### src/rtl/video_pixel_shifter_pkg.sv
// Shared gate-array definitions: screen modes, CIDX bit order and the per-mode
// pixel-shift mask applied to the incremented phase counter.
package video_pixel_shifter_pkg;

    typedef enum logic [1:0] {
        MODE_0 = 2'd0,
        MODE_1 = 2'd1,
        MODE_2 = 2'd2,
        MODE_3 = 2'd3
    } mode_t;

    // Shift-register bit feeding each CIDX bit, CIDX[0] in the low field: {1,5,3,7}.
    localparam logic [11:0] CIDX_ORDER = {3'd1, 3'd5, 3'd3, 3'd7};

    // Two-bit mask per mode, indexed by mode; a shift happens when (phase' & mask) == 0.
    // Mode 3 reuses mode-0 timing.
    localparam logic [7:0] SHIFT_MASK = {2'b11, 2'b00, 2'b01, 2'b11};

    function automatic logic [3:0] cidx_of(input logic [7:0] sr);
        logic [3:0] c;
        c = '0;
        for (int i = 0; i < 4; i++) begin
            c[i] = sr[CIDX_ORDER[i*3 +: 3]];
        end
        return c;
    endfunction

    function automatic logic [1:0] shift_mask(input mode_t m);
        return SHIFT_MASK[{m, 1'b0} +: 2];
    endfunction

endpackage

### src/rtl/video_mode_sync.sv
// Latches MODE_REG on an HSYNC rise and commits it at the next byte load.
// One-clock registered decode; a rise coinciding with a load commits immediately.
module video_mode_sync
    import video_pixel_shifter_pkg::*;
(
    input  logic       clk_n,
    input  logic       reset_n,
    input  logic       hsync,
    input  logic [1:0] mode_reg,
    input  logic       byte_load,
    output mode_t      mode,
    output logic       mode_is_0,
    output logic       mode_is_2
);

    logic  hsync_d;
    mode_t pending_mode;
    mode_t pending_mode_next;

    always_comb begin
        pending_mode_next = pending_mode;
        if (hsync && !hsync_d) begin
            pending_mode_next = mode_t'(mode_reg);
        end
    end

    always_ff @(posedge clk_n) begin
        if (!reset_n) begin
            hsync_d      <= 1'b0;
            pending_mode <= MODE_0;
            mode         <= MODE_0;
            mode_is_0    <= 1'b1;
            mode_is_2    <= 1'b0;
        end else begin
            hsync_d      <= hsync;
            pending_mode <= pending_mode_next;
            if (byte_load) begin
                mode      <= pending_mode_next;
                mode_is_0 <= (pending_mode_next == MODE_0);
                mode_is_2 <= (pending_mode_next == MODE_2);
            end
        end
    end

endmodule

### src/rtl/video_pixel_shifter.sv
// Serialises one video byte per slot into colour indices at the committed mode rate.
// First pixel valid the cycle after BYTE_LOAD; free-running, no backpressure.
module video_pixel_shifter
    import video_pixel_shifter_pkg::*;
(
    input  logic       CLK_n,
    input  logic       RESET_n,
    input  logic [7:0] D,
    input  logic       BYTE_LOAD,
    input  logic       DISPEN,
    input  logic       HSYNC,
    input  logic [1:0] MODE_REG,
    output logic [3:0] CIDX,
    output logic       INK_SEL,
    output logic       BORDER_SEL,
    output logic       COLOUR_KEEP,
    output logic       MODE_IS_0,
    output logic       MODE_IS_2
);

    logic [7:0] sr;
    logic [2:0] phase;
    logic [2:0] phase_next;
    logic       disp;
    logic       start;
    logic       shift;
    mode_t      mode;

    video_mode_sync u_mode_sync (
        .clk_n     (CLK_n),
        .reset_n   (RESET_n),
        .hsync     (HSYNC),
        .mode_reg  (MODE_REG),
        .byte_load (BYTE_LOAD),
        .mode      (mode),
        .mode_is_0 (MODE_IS_0),
        .mode_is_2 (MODE_IS_2)
    );

    always_comb begin
        phase_next = phase + 3'd1;
        shift      = ((phase_next[1:0] & shift_mask(mode)) == 2'b00);
    end

    // Without a load the phase keeps wrapping, so zeros shift out as index 0.
    always_ff @(posedge CLK_n) begin
        if (!RESET_n) begin
            sr    <= 8'h00;
            phase <= 3'd0;
            disp  <= 1'b0;
            start <= 1'b0;
        end else if (BYTE_LOAD) begin
            sr    <= D;
            phase <= 3'd0;
            disp  <= DISPEN;
            start <= 1'b1;
        end else begin
            phase <= phase_next;
            start <= shift;
            if (shift) begin
                sr <= {sr[6:0], 1'b0};
            end
        end
    end

    assign CIDX        = cidx_of(sr);
    assign INK_SEL     = start & disp;
    assign BORDER_SEL  = start & ~disp;
    assign COLOUR_KEEP = ~start;

endmodule

### config.mk
export PLATFORM = asap7
export DESIGN_NAME = video_pixel_shifter
export DESIGN_NICKNAME = d
export VERILOG_FILES = /design/src/rtl/video_pixel_shifter_pkg.sv /design/src/rtl/video_mode_sync.sv /design/src/rtl/video_pixel_shifter.sv
export SDC_FILE = /design/constraint.sdc
export NUM_CORES = 1
export LEC_CHECK = 0
export ABC_AREA = 1
export ABC_CLOCK_PERIOD_IN_PS = 250
export BUFFER_PORTS_ARGS = -buffer_cell BUFx2_ASAP7_75t_R
export CAP_MARGIN = 15
export CORE_AREA = 1 1 6.2 6.4
export CORNER = BC
export DETAILED_ROUTE_END_ITERATION = 12
export DIE_AREA = 0 0 7.2 7.4
export GPL_TIMING_DRIVEN = 0
export MAX_ROUTING_LAYER = M5
export PLACE_DENSITY = 0.81
export SLEW_MARGIN = 20
export SYNTH_ARGS = -nofsm -noshare
export SYNTH_HDL_FRONTEND = slang
export SYNTH_SLANG_ARGS = --single-unit
### constraint.sdc
# times in ps, capacitances in fF
create_clock -name CLK_n -period 250 [get_ports CLK_n]
set_input_delay 25 -clock CLK_n [delete_from_list [all_inputs] [get_ports CLK_n]]
set_output_delay 25 -clock CLK_n [all_outputs]
set_load 1 [all_outputs]
==> results of run 1 <==
worst max-delay path, cell delays in order, from the launching register on:
cell and delay [ps]:
DFFHQNx1 45, INVx2 12, OAI21x1 28, AOI21x1 51, NAND2x1 13, AOI21x1 11
cells by family (layout without fill, tap and decap cells):
logic type	after synthesis	in the layout
compound gates	38	38
simple gates	33	33
buf+inv	27	54
flops	19	19
stage by stage:
step | cells | area (µm²) | util, % | hold slack [ps] | worst slack [ps]
after detailed placement | 178 | 17.06 | 64.82 | 41.14 | 76.32
after CTS | 182 | 17.35 | 65.93 | 2.310 | 76.87
final | 182 | 17.35 | 65.93 | 2.471 | 76.77
after floorplan | 117 | 14.27 | - | 25.54 | 92.38
after global placement | 178 | 17.06 | 64.82 | 40.71 | 78.40
after global routing | 182 | 17.35 | 65.93 | 1.439 | 68.76
routing by layer:
metal	vias to the layer above	GRT usage (%)	routed length, µm
M7	-	-	0
M6	0	-	0
M5	0	2.934	15
M4	20	1.915	13
M3	46	11.69	111
M2	521	12.70	87
M1	417	-	-
cells in the mapped netlist:
library cell  number  area share [%]
INVx1             18             5.5
NAND2x1           20              12
OAI21x1           21              17
INVx2              2            0.82
AND3x1             1            0.61
NAND3x1            1             1.1
AND2x2             5             3.1
AOI21x1           12             9.8
BUFx2              7             3.6
DFFHQNx1          19              39
NOR2x1             6             3.7
OA21x2             5             3.6
area by class of cell:
| class | instances | area, µm² | area share, % |
|---|---|---|---|
| repair buffers | 23 | 1.677 | 9.664 |
| clock buffers | 4 | 0.2916 | 1.681 |
| multi-input cells | 71 | 7.319 | 42.18 |
| well taps | 38 | 1.108 | 6.387 |
| plain buffers | 7 | 0.5103 | 2.941 |
| inverters | 20 | 0.9040 | 5.210 |
| flip-flops and latches | 19 | 5.540 | 31.93 |
where the power goes:
part	internal, µW	total, µW	switching [µW]
logic	22.8	54.2	31.4
clock network	21.4	56.9	35.5
registers	123	129	5.97
placed cells by master, fill, tap and decap left out, drive strengths merged:
master | netlist | final
OA21 | 5 | 5
NOR2 | 6 | 6
AOI21 | 12 | 12
OAI21 | 21 | 21
INV | 20 | 20
AND3 | 1 | 1
NAND2 | 20 | 20
BUF | 7 | 34
DFFHQN | 19 | 19
NAND3 | 1 | 1
AND2 | 5 | 5
final timing paths:
path              cells after the start                   to  slack, ps                start
setup / recovery                      5                sr[3]         77  u_mode_sync.mode[0]
hold / removal                        3                sr[0]          2                 D[0]
setup reg to reg                      5                sr[3]         77  u_mode_sync.mode[0]
hold reg to reg                       1  u_mode_sync.mode[1]         44  u_mode_sync.mode[1]
==> results by stage, run 1 <==
Outcome:
- The flow ran to the end, and the final reports show no timing, DRC or antenna violations.

Routing:
- The first-pass iteration count of the detailed router is 2.
- The via count normalized by instance count is 5.516.
- The first-iteration detailed-routing DRC count is 25.
- The final routed wire length divided by cell count is 1.258 µm.
- Summed over all layers, the routed wires come to 229 µm.
- Summing over every cut layer, the via total after detailed routing is 1,004.
- The detail route stage leaves a number of antenna-violating nets equal to 0.
- After detailed routing, the number of remaining DRC violations is 0.

Global route:
- The all-layer global routing usage is 7.769%.
- Entering global routing, the biggest net connects 11 pins.
- The wire length of the first global-routing pass is 400 µm.
- The via count of the first global-routing pass is 1,015.
- After global routing the overflow that remains totals 0.

STA:
- Setup repair after global routing left no endpoint under its margin.
- The minimum period implied by the final worst setup slack is 173.2 ps.
- After routing, the total negative slack on setup checks comes to 0 ps.
- The number of endpoints failing setup at the final stage is 0.
- Timing would allow up to 5.773 GHz.
- The number of endpoints with negative hold slack in the final report came to 0.
- The worst pin sits at a relative slew slack of 75.33%.
- At the pin with the least slew margin, the transition time is 78.94 ps.
- Clock skew on the completed layout was measured at 1.873 ps.
- The fraction of the cycle the final worst path needs is 69.29%.
- The number of max-slew violations in the final report is 0.

Yosys:
- For this run, the number of Yosys warnings is 1.
- The post-synthesis register bit count is 19.
- Sequential cells were found to cover 38.82% of the synthesized design area.
- The number of nets produced by synthesis is 132.
- Each instance of the synthesized netlist takes up on average 0.1220 µm².
- The cell count after synthesis is 117.
- The synthesized netlist contains 12 unique library cells.
- The synthesized-area fraction occupied by adder cells is 0%.
- After synthesis, the largest family of logic cells by area is compound AO/OA/AOI/OAI gates.
- Summing the areas of all compound-gate instances in the mapped netlist gives 30.54% of the synthesized area.
- Of the total synthesized cell area, the portion taken by XOR and XNOR cells is 0%.
- The summed instance area of the synthesized netlist is 14.27 µm².
- The fraction of the mapped netlist area in simple logic gates is 20.74%.

Clock tree:
- The cell at the root of the clock tree is BUFx2.
- For the worst-skew pair, the clock arrives at the later sink with an insertion delay of 34 ps.
- After clock tree synthesis, the setup repair step added 0 buffers.
- The number of buffers created by CTS is 3.
- The cts-stage hold buffer count is 0.
- Clock-pin slew was measured on the worst setup and hold paths at 23 ps.
- The clock sink count is 19.
- TritonCTS built the clock tree.
- In this run the deepest clock path goes through 2 buffers.
- The post-cts resize count is 0.
- CTS built an H-tree with a depth of 1.

Critical path:
- The signal arrival time at the worst endpoint is 197 ps.
- The worst endpoint required time is 274 ps.
- The critical path endpoint category is a flop.
- The maximum fanout along the worst path is 9.
- The startpoint type of the worst setup path is a flop.
- The critical path in this run is classified as flop to flop.

Layout:
- The filler cell count is 159.
- The area growth from synthesis to layout is 21.55%.
- The largest register by flop count is sr.
- The fraction of layout instances using a drive strength above 1 is 31.94%.
- The repair_antennas step left the layout with diodes totalling 0.
- The flip-flop count of the largest register, all copies and words added is 8.
- The number of nets in the finished design is 160.

Die:
- The initial core utilization is 54.24%.
- The die covers 53.28 µm².
- Pin placement for this block handled 24 I/O pins.
- The die is 7.400 µm tall.
- The core box area is 26.32 µm².
- The die outline width is 7.200 µm.
- The floorplan has 19 rows.

Place:
- Routability-driven placement finished with a final weighted congestion of 0.5085.
- The number of buffers inserted by port buffering is 23.
- Summed over all nets, the half-perimeter wirelength after detailed placement is 180.7 µm.

Power:
- The analysis attributes to cell leakage a power of 0.009428 µW.
- The post-layout total power is 239.7 µW.
- The power per cell area is 13,810 mW/mm².
- VDD sags by at most 6099 µV.

Min path:
- The worst hold path belongs to the class input pin to flop.

Job:
- The number of max-cap violations is 0.
Note: power is estimated with default switching activity, not from simulation.
==> inputs of run 2 (changes only) <==
--- a/config.mk
+++ b/config.mk
@@ -5,8 +5,8 @@
 export SDC_FILE = /design/constraint.sdc
 export NUM_CORES = 1
 export LEC_CHECK = 0
-export ABC_AREA = 1
-export ABC_CLOCK_PERIOD_IN_PS = 250
+export ABC_AREA = 0
+export ABC_CLOCK_PERIOD_IN_PS = 180
 export BUFFER_PORTS_ARGS = -buffer_cell BUFx2_ASAP7_75t_R
 export CAP_MARGIN = 15
 export CORE_AREA = 1 1 6.2 6.4
@@ -15,7 +15,7 @@
 export DIE_AREA = 0 0 7.2 7.4
 export GPL_TIMING_DRIVEN = 0
 export MAX_ROUTING_LAYER = M5
-export PLACE_DENSITY = 0.81
+export PLACE_DENSITY = 0.79
 export SLEW_MARGIN = 20
 export SYNTH_ARGS = -nofsm -noshare
 export SYNTH_HDL_FRONTEND = slang
==> constraint.sdc (replaced) <==
# times in ps, capacitances in fF
create_clock -name CLK_n -period 180 [get_ports CLK_n]
set_input_delay 18 -clock CLK_n [delete_from_list [all_inputs] [get_ports CLK_n]]
set_output_delay 18 -clock CLK_n [all_outputs]
set_load 1 [all_outputs]
==> run 2 against run 1 <==
Compared with the run above: worst hold slack lost 0.33 ps; wire length down 4.8%; die area is the same; total power increased by 39%; clock skew grew 0.32 ps; sequential cell count is the same; global-route usage down 0.36 points; clock power grew 37%; largest cell class unchanged; largest power group unchanged.
==> results by stage, run 2 <==
STA:
- The minimum period implied by the final worst setup slack is 146.6 ps (-26.64 ps).
- The transition time at the pin with the least slew margin is 59.89 ps (-19.05 ps).
- The number of max-slew violations in the final report is 0 (unchanged).
- The relative slew slack was 81.29% (+6.0 points).
- The final total negative setup slack is 0 ps (unchanged).
- The number of endpoints with negative hold slack in the final report is 0 (unchanged).
- The number of endpoints failing setup at the final stage is 0 (unchanged).
- The fraction of the cycle the final worst path needs is 81.44% (+12 points).
- The clock skew after layout came to 2.196 ps (+0.3223 ps).
- Setup repair after global routing left no endpoint under its margin.
- The upper clock frequency limit was 6.822 GHz (+18%).

Routing:
- The total length of routed wires is 218 µm (-4.8%).
- The final routed wire length divided by cell count is 1.298 µm (+3.1%).
- The M4 layer wire length in the routed design was 24 µm (+85%).
- The first-pass iteration count of the detailed router was 2 (unchanged).
- The sum of M3 wire segment lengths after detailed routing is 95 µm (-14%).
- The via count normalized by instance count is 5.625 (+2.0%).
- The number of remaining DRC errors came to 0 (unchanged).
- The via count of the routed design came to 945 (-5.9%).
- The final antenna-violating net count was 0 (unchanged).
- The first-iteration detailed-routing DRC count is 27 (+8.0%).
- The M2 layer wirelength in the final routing came to 84 µm (-3.4%).

Place:
- The placer's final routability congestion estimate was 0.5198 (+2.2%).
- The post-placement cell count came to 163 (-8.4%).
- The detailed placer's ending HPWL came to 169.7 µm (-6.1%).
- The number of buffers inserted by port buffering is 22 (-4.3%).
- The placement-stage cell area is 16.49 µm² (-3.3%).

Yosys:
- The post-synthesis register bit count is 19 (unchanged).
- The mean instance size in the synthesized netlist is 0.1338 µm² (+9.6%).
- In the synthesized netlist, the cells that appear most often are DFFHQNx1, INVx1, AND2x2, AO21x1, BUFx2.
- The proportion of synthesized chip area in sequential cells was 40.21% (+1.4 points).
- The fraction of synthesis flops using an asynchronous set or reset pin is 0% (unchanged).
- Ranked by total cell area, the synthesized netlist is headed by DFFHQNx1, AO211x2, OA211x2.
- The number of nets produced by synthesis is 118 (-11%).
- The number of different library cells in the post-synthesis netlist is 19 (+7).
- The count of synthesis-stage warnings from yosys is 1 (unchanged).
- The summed instance area of the synthesized netlist is 13.78 µm² (-3.5%).
- The share of Yosys cell area claimed by the top area cell type came to 40.21% (+1.4 points).
- The cell count after synthesis is 103 (-12%).
- The largest area contributor in the netlist is DFFHQNx1.
- The most frequently used cell type in the post-synthesis netlist is DFFHQNx1.
- The main flop type after synthesis is DFFHQNx1.

Global route:
- The via count of the first global-routing pass came to 926 (-8.8%).
- The all-layer global routing usage is 7.414% (-0.36 points).
- The pin count of the biggest net entering global routing was 11 (unchanged).
- The global route total overflow is 0 (unchanged).
- The wire length of the first global-routing pass is 372 µm (-7.0%).

Layout:
- The library cell used most frequently in the layout, excluding fill and tap cells, is BUFx2.
- The final antenna diode count is 0 (unchanged).
- The area growth from synthesis to layout is 22.33%.
- The largest register by flop count is sr.
- The filler cell count was 155 (-2.5%).
- In the layout the commonest cells are BUFx2, DFFHQNx1, INVx1.
- The fraction of layout instances using a drive strength above 1 was 51.54% (+20 points).
- The flip-flop count of the largest register, all copies and words added is 8 (unchanged).
- The final design area excluding fillers was 16.85 µm² (-2.9%).
- The number of nets in the finished design is 146 (-8.8%).
- The filler-free cell count of the finished design came to 168 (-7.7%).

Die:
- The initial core utilization is 52.35% (-1.9 points).
- The top-level I/O count is 24 (unchanged).
- The die outline width came to 7.200 µm (unchanged).
- The core box area is 26.32 µm² (unchanged).
- The die boundary height was 7.400 µm (unchanged).
- The overall die area is 53.28 µm² (unchanged).
- The number of placement rows was 19 (unchanged).

Job:
- The number of max-cap violations is 0 (unchanged).

Clock tree:
- TritonCTS built the clock tree.
- The clock-pin slew on the worst setup and hold paths was 23 ps (about the same).
- The clock sink count was 19 (unchanged).
- The maximum buffer depth of the clock tree was 2 (unchanged).
- The number of buffers created by CTS came to 3 (unchanged).
- The H-tree level count is 1 (unchanged).
- The cts-stage hold buffer count is 1 (+1).
- The buffer count from post-CTS setup fixing is 0 (unchanged).
- CTS placed an instance of BUFx2 at the clock tree root.
- The post-cts resize count came to 0 (unchanged).
- The clock insertion delay at the later pin of the skew report is 33 ps (about the same).

Power:
- The power per cell area was 19,770 mW/mm² (+43%).
- The post-layout total power was 333.2 µW (+39%).
- The maximum resistive drop on vdd came to 8328 µV (+37%).
- The leakage power figure came to 0.009306 µW (-1.3%).

Critical path:
- The worst endpoint required time came to 206 ps (-68 ps).
- STA classifies the critical path startpoint as a flop.
- The startpoint-to-endpoint class of the critical path is flop to flop.
- The maximum fanout along the worst path came to 9 (unchanged).
- STA classifies the critical path endpoint as a flop.
- The signal arrival time at the worst endpoint came to 172 ps (-24 ps).

Min path:
- The worst hold path belongs to the class input pin to flop.

Outcome:
- The run finished with clean final reports.
[run 2: power by group]
part           internal [µW]  leakage, µW  switching, µW
clock network           29.7     0.000174           48.5
registers                171      0.00304           6.22
logic                   42.2      0.00609           35.3
[run 2: logic make-up after synthesis]
group | count (synthesis) | synth area share (%)
flip-flops | 19 | 40.21
AO/OA/AOI/OAI | 34 | 32.59
AND/OR/NAND/NOR | 24 | 15.24
XOR/XNOR | 1 | 1.164
buffers and inverters | 25 | 10.79
[run 2: layout make-up]
type | count | area, µm² | share of cell area [%]
Buffer | 10 | 0.8019 | 4.758
Tap cell | 38 | 1.108 | 6.574
Multi-Input combinational cell | 59 | 6.751 | 40.05
Inverter | 15 | 0.6853 | 4.066
Clock buffer | 4 | 0.2916 | 1.730
Timing Repair Buffer | 23 | 1.677 | 9.948
Sequential cell | 19 | 5.540 | 32.87
[run 2: path summary, 6_finish.rpt]
path / depth (start not counted) / to / from / slack (ps)
max: 5 / sr[0] / u_mode_sync.mode[1] / 33
min: 2 / u_mode_sync.hsync_d / HSYNC / 2
max reg2reg: 5 / sr[0] / u_mode_sync.mode[1] / 33
min reg2reg: 2 / u_mode_sync.mode_is_2 / u_mode_sync.mode_is_2 / 44
[run 2: metrics by stage]
| stage | hold slack, ps | worst slack [ps] | util, % |
|---|---|---|---|
| 6_report | 2.139 | 33.41 | 64.04 |
| 5_1_grt | 0.8145 | 29.40 | 64.04 |
| 4_1_cts | 1.458 | 33.88 | 64.04 |
| 3_5_place_dp | 36.06 | 31.33 | 62.66 |
| 3_3_place_gp | 35.62 | 32.28 | 62.66 |
| 2_1_floorplan | 20.96 | 39.46 | - |
[run 2: per-layer routing]
metal / global-route usage, % / share of wire [%] / up-vias
M1: - / - / 396
M6: - / 0 / 0
M4: 1.915 / 11 / 14
M7: - / 0 / -
M2: 12.37 / 39 / 486
M3: 10.13 / 44 / 49
M5: 3.772 / 6.0 / 0
[run 2: worst max-delay path, stage by stage, from the launching register on]
cell and delay [ps]:
DFFHQNx1 42, INVx2 9, AO21x1 17, BUFx6f 16, AOI21x1 26, AO32x1 27
